<file path="config.mk">
export PLATFORM = ihp-sg13g2
export DESIGN_NAME = seg7_scan_driver
export DESIGN_NICKNAME = d
export VERILOG_FILES = /design/src/rtl/seg7_scan_driver.sv
export SDC_FILE = /design/constraint.sdc
export NUM_CORES = 1
export LEC_CHECK = 0
export BUFFER_PORTS_ARGS = -buffer_cell sg13g2_buf_2
export CORE_MARGIN = 20
export CORE_UTILIZATION = 57
export DETAILED_ROUTE_END_ITERATION = 7
export PLACE_DENSITY = 0.86
export SETUP_SLACK_MARGIN = 0.5
export SYNTH_ARGS = -nofsm -noshare
export SYNTH_HDL_FRONTEND = slang
export SYNTH_SLANG_ARGS = --single-unit
</file>
<file path="constraint.sdc">
create_clock -name clk -period 2 [get_ports clk]
set_input_delay 0.1 -clock clk [delete_from_list [all_inputs] [get_ports clk]]
set_output_delay 0.1 -clock clk [all_outputs]
set_load 0.1 [all_outputs]
</file>
<file path="src/rtl/seg7_scan_driver.sv">
// Eight-digit multiplexed seven-segment scan driver.
// Shows a 32-bit word as hex digits. The word is double-buffered and only
// swapped at a frame boundary, so the display never shows a mix of two words.
// Each digit slot starts with a short all-anodes-off window to stop ghosting.
// Leading zero digits can be suppressed.
module seg7_scan_driver #(
  parameter int unsigned SCAN_DIV  = 100000,
  parameter int unsigned BLANK_CYC = 1000,
  parameter int unsigned DIGITS    = 8
) (
  input  logic        clk,
  input  logic        rst_n,
  input  logic [31:0] data_in,
  input  logic        load,
  input  logic        lz_blank,
  input  logic [7:0]  dp_mask,
  output logic [7:0]  an,
  output logic [6:0]  seg,
  output logic        dp,
  output logic        frame_done,
  output logic        pending
);

  localparam int unsigned DIV_W = (SCAN_DIV > 1) ? $clog2(SCAN_DIV) : 1;
  localparam int unsigned IDX_W = $clog2(DIGITS);

  localparam logic [DIV_W-1:0] DIV_LAST  = DIV_W'(SCAN_DIV - 1);
  localparam logic [DIV_W-1:0] BLANK_END = DIV_W'(BLANK_CYC);
  localparam logic [IDX_W-1:0] IDX_LAST  = IDX_W'(DIGITS - 1);

  logic [DIV_W-1:0] div;
  logic [IDX_W-1:0] idx;
  logic             frame_end;
  logic [31:0]      shown;
  logic [31:0]      pend_data;
  logic [IDX_W-1:0] msd;
  logic [3:0]       nib;
  logic             digit_on;

  // Hex digit to active-low segment pattern {g,f,e,d,c,b,a}
  function automatic logic [6:0] hex7(input logic [3:0] v);
    logic [6:0] s;
    case (v)
      4'h0: s = 7'h40;
      4'h1: s = 7'h79;
      4'h2: s = 7'h24;
      4'h3: s = 7'h30;
      4'h4: s = 7'h19;
      4'h5: s = 7'h12;
      4'h6: s = 7'h02;
      4'h7: s = 7'h78;
      4'h8: s = 7'h00;
      4'h9: s = 7'h10;
      4'hA: s = 7'h08;
      4'hB: s = 7'h03;
      4'hC: s = 7'h46;
      4'hD: s = 7'h21;
      4'hE: s = 7'h06;
      default: s = 7'h0E;
    endcase
    return s;
  endfunction

  // Slot divider and digit index: div walks the slot, idx advances on slot wrap
  always_ff @(posedge clk or negedge rst_n) begin
    if (!rst_n) begin
      div <= '0;
      idx <= '0;
    end else if (div == DIV_LAST) begin
      div <= '0;
      idx <= (idx == IDX_LAST) ? '0 : idx + 1'b1;
    end else begin
      div <= div + 1'b1;
    end
  end

  // Last cycle of the last digit slot
  always_comb begin
    frame_end = (div == DIV_LAST) && (idx == IDX_LAST);
  end

  // Frame-boundary marker, one cycle after frame_end
  always_ff @(posedge clk or negedge rst_n) begin
    if (!rst_n) frame_done <= 1'b0;
    else        frame_done <= frame_end;
  end

  // Double buffer: a load coinciding with frame_end bypasses the pending stage
  always_ff @(posedge clk or negedge rst_n) begin
    if (!rst_n) begin
      shown     <= '0;
      pend_data <= '0;
      pending   <= 1'b0;
    end else begin
      if (load) pend_data <= data_in;
      if (frame_end && load) begin
        shown   <= data_in;
        pending <= 1'b0;
      end else if (frame_end && pending) begin
        shown   <= pend_data;
        pending <= 1'b0;
      end else if (load) begin
        pending <= 1'b1;
      end
    end
  end

  // Most significant nonzero digit of the displayed word (0 when word is 0)
  always_comb begin
    msd = '0;
    for (int unsigned i = 1; i < DIGITS; i++) begin
      if (shown[4*i +: 4] != 4'h0) msd = IDX_W'(i);
    end
  end

  // Current nibble and whether this slot drives its digit at all
  always_comb begin
    nib      = shown[4*idx +: 4];
    digit_on = (div >= BLANK_END) && !(lz_blank && (idx > msd));
  end

  // Registered panel drive; all-off during anti-ghost window or blanked digit
  always_ff @(posedge clk or negedge rst_n) begin
    if (!rst_n) begin
      an  <= 8'hFF;
      seg <= 7'h7F;
      dp  <= 1'b1;
    end else if (!digit_on) begin
      an  <= 8'hFF;
      seg <= 7'h7F;
      dp  <= 1'b1;
    end else begin
      an  <= ~(8'b1 << idx);
      seg <= hex7(nib);
      dp  <= ~dp_mask[idx];
    end
  end

endmodule

</file>
==> impl_metrics.py, run 1 <==
metrics = {
    "synthesis": {
        "ys.flop_type": "dfrbpq_1",
        "ys_ff_latch": 102,
        "syn_nets": 406,
        "synthesis.area_sq_um": 8460,
        "synth_compound_area_share_pct": 3.28,
        "yosysSeqAreaShare_pct": 59.1,
        "synth_area_per_cell_sq_um": 23.4,
        "synth-simple-area-share_pct": 10.3,
        "yosys-top-cells-area": "dfrbpq_1 (59%), mux2_1 (16%), mux4_1 (2.7%), buf_8 (2.5%), xnor2_1 (2.2%)",
        "syn_inst": 362,
        "synth_mux_area_share_pct": 19.0,
        "synth_xor_area_share_pct": 3.09,
        "yosysWarningCount": 1,
        "synth_top_area_share_pct": 59.1,
        "synth_top_cell_by_area": "dfrbpq_1",
        "synthDistinctLibCells": 34,
        "synth_comb_area_leader": "multiplexers",
    },
    "placed_design": {
        "portBuffers": 61,
        "hpwl_um": 10200,
        "gp_congestion": 0.535,
    },
    "setup_path": {
        "crit_arrival_ns": 1.69,
        "cp_slowest_cell": "dfrbpq_2",
        "slowest_delay_ns": 0.20,
        "crit_path_start": "div[0]",
        "crit_type": "reg -> reg",
        "reg2reg_from": "div[0]",
        "cp_max_fo": 8,
        "cp-end-kind": "flop",
        "cp.required_ns": 2.22,
        "start_kind": "flop",
        "critPathTopFamily": "simple AND/OR/NAND/NOR gates",
        "worst-path-buf-inv": 2,
        "r2r_slack_ns": 0.53,
        "path_cells": "and4_1 > and2_2 > and4_1 > nor2b_2 > nand2_2 > buf_8 > buf_4 > mux2_1",
        "crit_path_frequent_cell": "and4_1",
    },
    "run": {
        "cap_viol_max_count": 0,
    },
    "detailed_routing": {
        "via_count": 3229,
        "wire_per_inst_um": 27.7,
        "drt_first_pass_iters": 4,
        "drc": 0,
        "drt_iter0_markers": 189,
        "via_per_inst": 6.26,
        "drtAntennaViolNets": 0,
        "wl_metal2_um": 7670,
        "wl_metal4_um": 579,
        "dr_wl_metal3_um": 6070,
        "wl_um": 14300,
    },
    "floorplanning": {
        "io_pins": 62,
        "die_y_um": 162,
        "tap_cells": 0,
        "start_util_pct": 59.4,
        "die_w_um": 162,
        "core_sq_um": 14200,
        "core.rowCount": 31,
        "dieArea_sq_um": 26200,
    },
    "cells_and_area": {
        "diodes": 0,
        "nNetsFinal": 552,
        "area_growth_pct": 20.4,
        "drive_above_1_share_pct": 22.1,
        "mostFrequentLayoutCells": "dfrbpq_1 (95), mux2_1 (74), buf_2 (70)",
        "fill_cells": 560,
        "final_common_cell": "dfrbpq_1",
        "utilization_pct": 71.6,
    },
    "pwr": {
        "power_density_nw_per_um2": 402,
        "p_leak_nw": 340,
        "ir_drop_uv": 3750,
    },
    "clock_network": {
        "clkSinkCount": 102,
        "h-tree-depth": 4,
        "path_clk_slew_ns": 0.04,
        "clock_path_buffers": 2,
        "tritoncts": "done",
        "cts_root_buf": "buf_4",
        "cts_buffers": 17,
        "clk_latency_ns": 0.34,
    },
    "grt": {
        "grt_start_max_net_pins": 17,
        "grt.total_usage_pct": 7.44,
        "grt_overflow": 0,
        "grt_pass1_wl_um": 22100,
        "grt_pass1_vias": 3372,
        "antenna_found_initial": 0,
    },
    "timing": {
        "fin_skew_ns": 0.0103,
        "hold_violations": 0,
        "setup_violations": 0,
        "relSlewSlack_pct": 89.6,
        "hold_slack_ns": 0.0408,
        "tns_ns": 0,
        "min_period_ns": 1.47,
        "worst_slew_pin_slew_ns": 0.262,
        "max_freq_ghz": 0.682,
        "drv_slew": 0,
        "grt_setup_unrepaired": "false",
        "finalCritPeriodShare_pct": 73.3,
        "drv_fanout": 1,
    },
    "worst_hold_path": {
        "min-delay-start": "load",
        "hold_class": "in -> reg",
    },
    "status": {
        "violations": "max-fanout violations",
        "outcome": "complete, but fails checks",
    },
}
==> cells in the mapped netlist, types with 5 or more instances <==
cell      number
a21oi_1        5
dfrbpq_1     102
buf_8          9
inv_1         23
nor2_1        17
a221oi_1       7
mux2_1        76
nor4_1        13
nand2_1       14
xor2_1         5
nor3_1         7
nand3_1       11
o21ai_1       13
mux4_1         6
xnor2_1       13
==> sequential cells by signal, summed over array words and instances (netlist names) <==
| signal | flops |
|---|---|
| pending | 1 |
| pend_data | 32 |
| dp | 1 |
| seg | 7 |
| div | 17 |
| idx | 3 |
| an | 8 |
| frame_done | 1 |
| shown | 32 |
==> stage by stage <==
step | area [sq um] | setup WS, ns | power (mW) | cells
global route | 10200 | 0.486 | 4.20 | 516
global placement | 9010 | 0.449 | 2.96 | 446
CTS | 10000 | 0.497 | 4.10 | 510
floorplan | 8460 | 0.587 | 2.90 | 362
detailed placement | 9010 | 0.374 | 2.97 | 446
finish | 10200 | 0.534 | 4.10 | 516
==> where the power goes <==
part | switching [mW] | total, mW | internal [mW]
logic | 0.0709 | 0.173 | 0.102
clock network | 0.493 | 1.11 | 0.619
registers | 0.0106 | 2.81 | 2.80
total | 0.574 | 4.10 | 3.52
==> final timing paths <==
path | cells past startpoint | endpoint
worst min-delay path | 2 | pend_data[26]
worst max register to register | 8 | shown[30]
max in group asynchronous | 5 | div[1]
min in group asynchronous | 2 | pend_data[24]
worst max-delay path | 8 | shown[30]
worst min register to register | 1 | div[3]
==> cells by family after synthesis <==
logic type	count (synthesis)
DFF	102
and+or+nand+nor	92
muxes	82
buffers and inverters	42
AOI/OAI and AO/OA	26
xor gates and xnor gates	18
==> layout make-up <==
class,count,area [sq um],area share [%]
sequential,102,5010,49.2
multi-input combinational,218,3050,30.0
timing repair buffer,146,1550,15.2
clock buffer,17,392,3.85
inverter,23,127,1.25
clock inverter,10,54.4,0.534
==> per-layer routing <==
metal	part of all wire, %	vias up	GRT usage [%]
Metal2	54	1483	19.3
Metal1	-	1664	-
Metal5	0	-	0
Metal3	42	82	11.4
Metal4	4.0	0	0.0524
==> timing repair <==
action	CTS	global route
setup endpoints to repair	32	38
hold endpoints to repair	36	0
cloned	0	0
pin swaps	2	5
hold buffers	33	0
setup buffers	4	6
resized for setup	6	25
Power figures use the tool's default switching activity.
==> inputs of run 2 (changes only) <==
--- a/config.mk
+++ b/config.mk
@@ -5,11 +5,12 @@
 export SDC_FILE = /design/constraint.sdc
 export NUM_CORES = 1
 export LEC_CHECK = 0
+export ABC_AREA = 1
 export BUFFER_PORTS_ARGS = -buffer_cell sg13g2_buf_2
 export CORE_MARGIN = 20
-export CORE_UTILIZATION = 57
+export CORE_UTILIZATION = 58
 export DETAILED_ROUTE_END_ITERATION = 7
-export PLACE_DENSITY = 0.86
+export PLACE_DENSITY = 0.87
 export SETUP_SLACK_MARGIN = 0.5
 export SYNTH_ARGS = -nofsm -noshare
 export SYNTH_HDL_FRONTEND = slang
==> constraint.sdc (replaced) <==
create_clock -name clk -period 1.5 [get_ports clk]
set_input_delay 0.075 -clock clk [delete_from_list [all_inputs] [get_ports clk]]
set_output_delay 0.075 -clock clk [all_outputs]
set_load 0.1 [all_outputs]
==> impl_metrics.py, run 2 <==
metrics = {
    "status": {
        "outcome": "complete, but fails checks",
        "violations": "max-fanout violations, negative setup slack",
    },
    "floorplanning": {
        "io_pins": 62,
        "start_util_pct": 60.8,
        "core.rowCount": 32,
        "dieArea_sq_um": 27700,
        "die_w_um": 167,
        "die_y_um": 167,
        "core_sq_um": 15300,
        "tap_cells": 0,
    },
    "placed_design": {
        "dp_slack_ns": -0.0223,
        "place_area_sq_um": 10200,
        "gp_congestion": 0.564,
        "hpwl_um": 13200,
        "portBuffers": 61,
    },
    "detailed_routing": {
        "drt_iter0_markers": 845,
        "drc": 0,
        "wire_per_inst_um": 33.8,
        "wl_metal4_um": 5050,
        "wl_metal2_um": 13300,
        "via_count": 5979,
        "drtAntennaViolNets": 0,
        "wl_um": 29100,
        "drt_first_pass_iters": 5,
        "via_per_inst": 6.96,
        "dr_wl_metal3_um": 10500,
    },
    "grt": {
        "grt_start_max_net_pins": 17,
        "grt.total_usage_pct": 11.1,
        "grt_busiest_layer": "Metal2",
        "antenna_found_initial": 0,
        "grtUsagemetal3_pct": 14.7,
        "grt_overflow": 0,
        "grt_util_metal4_pct": 1.81,
        "grt_pass1_wl_um": 35200,
        "metal2_usage_pct": 29.7,
        "grt_pass1_vias": 5130,
    },
    "timing": {
        "min_period_ns": 1.58,
        "fin_skew_ns": 0.0106,
        "setup_slack_ns": -0.0819,
        "tns_ns": -0.796,
        "setup_violations": 22,
        "max_freq_ghz": 0.632,
        "worst_slew_pin_slew_ns": 0.289,
        "drv_fanout": 1,
        "hold_violations": 0,
        "relSlewSlack_pct": 88.5,
        "drv_slew": 0,
        "finalCritPeriodShare_pct": 105,
        "grt_setup_unrepaired": "true",
    },
    "cells_and_area": {
        "multi_input_area_sq_um": 4330,
        "mostFrequentLayoutCells": "nand2_2 (120), buf_1 (102), buf_2 (89)",
        "fin_area_sq_um": 13500,
        "final_common_cell": "nand2_2",
        "diodes": 0,
        "seq_area_sq_um": 5020,
        "biggestRegsByFlops": "pend_data: 32 flops, shown: 32 flops, div: 17 flops",
        "fill_cells": 358,
        "utilization_pct": 88.5,
        "nNetsFinal": 895,
        "area_growth_pct": 45.4,
        "drive_above_1_share_pct": 39.7,
    },
    "synthesis": {
        "yosys-top-cells-area": "dfrbpq_1 (54%), nand2_1 (15%), mux2_1 (6.2%), nand3_1 (4.3%), inv_1 (3.0%)",
        "synthesis.area_sq_um": 9290,
        "synth_top_area_share_pct": 53.8,
        "synth_top_cell_by_area": "dfrbpq_1",
        "synthDistinctLibCells": 30,
        "ys.flop_type": "dfrbpq_1",
        "synth_area_per_cell_sq_um": 15.7,
        "syn_nets": 636,
        "ys_top_cells_by_count": "nand2_1 (195), dfrbpq_1 (102), inv_1 (52)",
        "synth.most_common_cell": "nand2_1",
        "yosysSeqAreaShare_pct": 53.8,
        "syn_inst": 592,
        "ys_ff_latch": 102,
        "yosysWarningCount": 1,
    },
    "setup_path": {
        "start_kind": "flop",
        "r2r_cells": 10,
        "r2r_slack_ns": -0.08,
        "reg2reg_to": "seg[6]",
        "reg2reg_from": "idx[0]",
        "cp_slowest_cell": "dfrbpq_2",
        "cp_max_fo": 6,
        "path_cells": "buf_8 > inv_8 > nor2_2 > inv_4 > o21ai_1 > nor2_2 > nand2b_2 > o21ai_1 > and2_1 > nor3_2",
        "slowest_delay_ns": 0.25,
        "cp-end-kind": "flop",
        "crit_type": "reg -> reg",
        "crit_arrival_ns": 1.81,
        "critPathTopFamily": "simple AND/OR/NAND/NOR gates",
        "cp.required_ns": 1.73,
        "worst-path-buf-inv": 3,
    },
    "clock_network": {
        "cts_buffers": 17,
        "tritoncts": "done",
        "path_clk_slew_ns": 0.04,
        "clkSinkCount": 102,
        "clk_latency_ns": 0.35,
        "clock_path_buffers": 2,
        "cts_root_buf": "buf_4",
        "h-tree-depth": 4,
    },
    "pwr": {
        "power_density_nw_per_um2": 422,
        "power_mw": 5.70,
        "p_leak_nw": 269,
        "ir_drop_uv": 7050,
    },
    "worst_hold_path": {
        "holdPathEnd": "dp",
        "min-delay-start": "dp_mask[6]",
        "hold_class": "in -> reg",
        "hold_path_depth": 4,
    },
    "run": {
        "cap_viol_max_count": 0,
    },
}
[run 2: changes by cell type in the layout (fill, tap and decap cells not counted), moves of 15 or more]
| cell | change |
|---|---|
| nand3_1 | +33 |
| buf_8 | +22 |
| mux2_1 | -42 |
| nand2_2 | +118 |
| inv_1 | +16 |
| nor2_2 | +15 |
| buf_2 | +19 |
| nand2_1 | +64 |
| buf_1 | +65 |
[run 2: logic make-up after synthesis]
| group | count (synthesis) | share of synthesized area, % |
|---|---|---|
| DFF | 102 | 53.8 |
| muxes | 32 | 6.25 |
| xor gates and xnor gates | 8 | 1.25 |
| AOI/OAI and AO/OA | 39 | 4.10 |
| buffers and inverters | 84 | 6.42 |
| and+or+nand+nor | 327 | 28.2 |
[run 2: cell type report]
cell class	instances	share of cell area [%]
flip-flops and latches	102	37.2
clock buffers	17	2.90
repair buffers	270	24.8
inverters	54	2.69
clock inverters	10	0.403
multi-input cells	406	32.0
[run 2: worst register-to-register path, delay by kind of cell (launching register included)]
kind	cells	stage delay [ns]
AOI/OAI and AO/OA	2	0.38
buffers and inverters	3	0.20
and+or+nand+nor	5	0.63
DFF	1	0.25
[run 2: layer usage]
| metal | up-vias | part of all wire (%) |
|---|---|---|
| Metal5 | - | 0.72 |
| Metal2 | 2778 | 46 |
| Metal1 | 2519 | - |
| Metal4 | 37 | 17 |
| Metal3 | 645 | 36 |
[run 2: power breakdown]
part	total [mW]	switching, mW	internal [mW]
clock network	1.59	0.761	0.828
logic	0.338	0.159	0.180
registers	3.77	0.0424	3.73
total	5.70	0.962	4.74
[run 2: worst max path at each step]
stage | start | to | slack (ns) | cells past startpoint
after floorplan | div[0] | shown[11] | 0.27 | 13
after global placement | idx[0] | seg[1] | 0.08 | 10
after detailed placement | div[12] | shown[20] | -0.02 | 11
after CTS | div[0] | shown[24] | 0.15 | 13
after global routing | idx[0] | seg[6] | -0.17 | 10
final | idx[0] | seg[6] | -0.08 | 10
[run 2: per-stage QoR]
step / cells / hold WS, ns
after floorplan: 592 / 0.172
after global placement: 688 / 0.253
after detailed placement: 688 / 0.254
after CTS: 821 / 0.00319
after global routing: 859 / 0.0292
final: 859 / 0.0546
[run 2: what timing repair did]
item                                    in CTS  in global routing
setup buffers                               69                 37
pin swaps                                   47                 69
endpoints found under the setup margin      63                 65
hold buffers                                37                  1
hold endpoints to repair                    61                  1
gates resized for setup                    157                104
==> inputs of run 3 (changes only) <==
--- a/config.mk
+++ b/config.mk
@@ -7,11 +7,13 @@
 export LEC_CHECK = 0
 export ABC_AREA = 1
 export BUFFER_PORTS_ARGS = -buffer_cell sg13g2_buf_2
+export CAP_MARGIN = 30
 export CORE_MARGIN = 20
-export CORE_UTILIZATION = 58
+export CORE_UTILIZATION = 55
 export DETAILED_ROUTE_END_ITERATION = 7
-export PLACE_DENSITY = 0.87
+export PLACE_DENSITY = 0.83
 export SETUP_SLACK_MARGIN = 0.5
 export SYNTH_ARGS = -nofsm -noshare
 export SYNTH_HDL_FRONTEND = slang
 export SYNTH_SLANG_ARGS = --single-unit
+export TNS_END_PERCENT = 20
==> impl_metrics.py, run 3 (synthesis gave the netlist of run 2 again) <==
metrics = {
    "cells_and_area": {
        "biggestRegsByFlops": "pend_data: 32 flops, shown: 32 flops, div: 17 flops",
        "seq_area_sq_um": 5020,
        "fill_cells": 602,
        "diodes": 0,
        "nNetsFinal": 864,
        "drive_above_1_share_pct": 23.9,
        "utilization_pct": 76.1,
        "area_growth_pct": 32.5,
        "fin_area_sq_um": 12300,
        "multi_input_area_sq_um": 3930,
        "mostFrequentLayoutCells": "nand2_1 (161), buf_1 (106), dfrbpq_1 (92)",
        "final_common_cell": "nand2_1",
    },
    "timing": {
        "hold_slack_ns": 0.0247,
        "max_freq_ghz": 0.667,
        "fin_skew_ns": 0.00748,
        "setup_violations": 1,
        "drv_fanout": 1,
        "drv_slew": 0,
        "setup_slack_ns": -0.000255,
        "finalCritPeriodShare_pct": 100,
        "hold_violations": 0,
        "worst_slew_pin_slew_ns": 0.248,
        "min_period_ns": 1.50,
        "grt_setup_unrepaired": "true",
        "relSlewSlack_pct": 90.1,
    },
    "setup_path": {
        "r2r_cells": 13,
        "start_kind": "flop",
        "reg2reg_to": "shown[20]",
        "crit_path_frequent_cell": "nand2_1",
        "cp_slowest_cell": "dfrbpq_2",
        "worst-path-buf-inv": 3,
        "reg2reg_from": "div[13]",
        "critPathTopFamily": "simple AND/OR/NAND/NOR gates",
        "slowest_delay_ns": 0.19,
        "path_cells": "nor3_2 > nand4_1 > buf_1 > nor2_2 > nand2b_1 > nor2_2 > nand2_2 > buf_8 > buf_1 > nand2_1 > nand2_1 > nand2_1 > nand2_1",
        "cp_max_fo": 6,
        "cp-end-kind": "flop",
        "crit_arrival_ns": 1.72,
        "r2r_slack_ns": -0.0003,
        "cp.required_ns": 1.72,
        "crit_type": "reg -> reg",
    },
    "floorplanning": {
        "core.rowCount": 33,
        "core_sq_um": 16200,
        "io_pins": 62,
        "tap_cells": 0,
        "start_util_pct": 57.5,
        "die_w_um": 170,
        "dieArea_sq_um": 28900,
        "die_y_um": 170,
    },
    "placed_design": {
        "portBuffers": 61,
        "place_area_sq_um": 10100,
        "hpwl_um": 12800,
        "gp_congestion": 0.507,
    },
    "detailed_routing": {
        "drt_iter0_markers": 431,
        "drc": 0,
        "wl_um": 21200,
        "via_count": 5051,
        "wire_per_inst_um": 25.6,
        "via_per_inst": 6.10,
        "drt_first_pass_iters": 4,
        "drtAntennaViolNets": 0,
    },
    "pwr": {
        "p_leak_nw": 352,
        "power_density_nw_per_um2": 452,
        "ir_drop_uv": 8190,
    },
    "clock_network": {
        "tritoncts": "done",
        "cts_buffers": 17,
        "clock_path_buffers": 2,
        "cts_root_buf": "buf_4",
        "path_clk_slew_ns": 0.04,
        "h-tree-depth": 4,
        "clkSinkCount": 102,
        "clk_latency_ns": 0.35,
    },
    "worst_hold_path": {
        "hold_path_depth": 2,
        "holdPathEnd": "pend_data[9]",
        "min-delay-start": "load",
        "hold_class": "in -> reg",
    },
    "run": {
        "cap_viol_max_count": 0,
    },
    "grt": {
        "grt_overflow": 0,
        "antenna_found_initial": 0,
        "grt_start_max_net_pins": 17,
        "grt.total_usage_pct": 9.48,
        "grt_pass1_vias": 4924,
        "grt_pass1_wl_um": 31600,
    },
    "status": {
        "outcome": "complete, but fails checks",
        "violations": "max-fanout violations, negative setup slack",
    },
}
## run 3: changes by cell type in the layout (fill, tap and decap cells not counted), sizes merged
cell  before  now
buf      249  218
## run 3: repair_timing
item                                   CTS  global route
resized for setup                       86            34
setup buffers                           61            12
setup endpoints to repair               63            64
pin swaps                               33            27
hold buffers                            37             1
endpoints found under the hold margin   58             1
## run 3: final cells by class
cell class	count	area share [%]
multi-input cells	406	32.0
clock buffers	17	3.18
repair buffers	239	20.9
inverters	54	2.82
clock inverters	10	0.442
flip-flops and latches	102	40.7
## run 3: stage by stage
step                      worst slack, ns  total power, mW  instances   TNS (ns)
after floorplan                     0.265             3.90        592          0
after global placement            -0.0156             4.01        690    -0.0334
after detailed placement          -0.0588             4.02        690     -0.344
after CTS                           0.142             5.55        815          0
after global routing              -0.0672             5.70        828     -0.327
final                           -0.000255             5.57        828  -0.000255
## run 3: metal layers
| layer | wire length (um) | part of all wire [%] | vias to the layer above | track usage (%) |
|---|---|---|---|---|
| Metal5 | 28 | 0.13 | - | 0 |
| Metal1 | - | - | 2457 | - |
| Metal4 | 1630 | 7.7 | 4 | 0.271 |
| Metal3 | 8040 | 38 | 277 | 13.1 |
| Metal2 | 11500 | 54 | 2313 | 26.2 |
## run 3: power breakdown
part | total, mW | switching (mW) | internal (mW)
clock network | 1.51 | 0.682 | 0.826
registers | 3.76 | 0.0290 | 3.73
logic | 0.295 | 0.127 | 0.169
## run 3: worst max path at each step
stage	start	to	slack, ns	depth (start not counted)
final	div[13]	shown[20]	-0.0003	13
after global routing	div[13]	shown[20]	-0.07	13
after CTS	div[2]	div[16]	0.14	8
after detailed placement	idx[1]	seg[0]	-0.06	9
after global placement	idx[1]	shown[2]	-0.02	10
after floorplan	div[0]	shown[21]	0.26	13
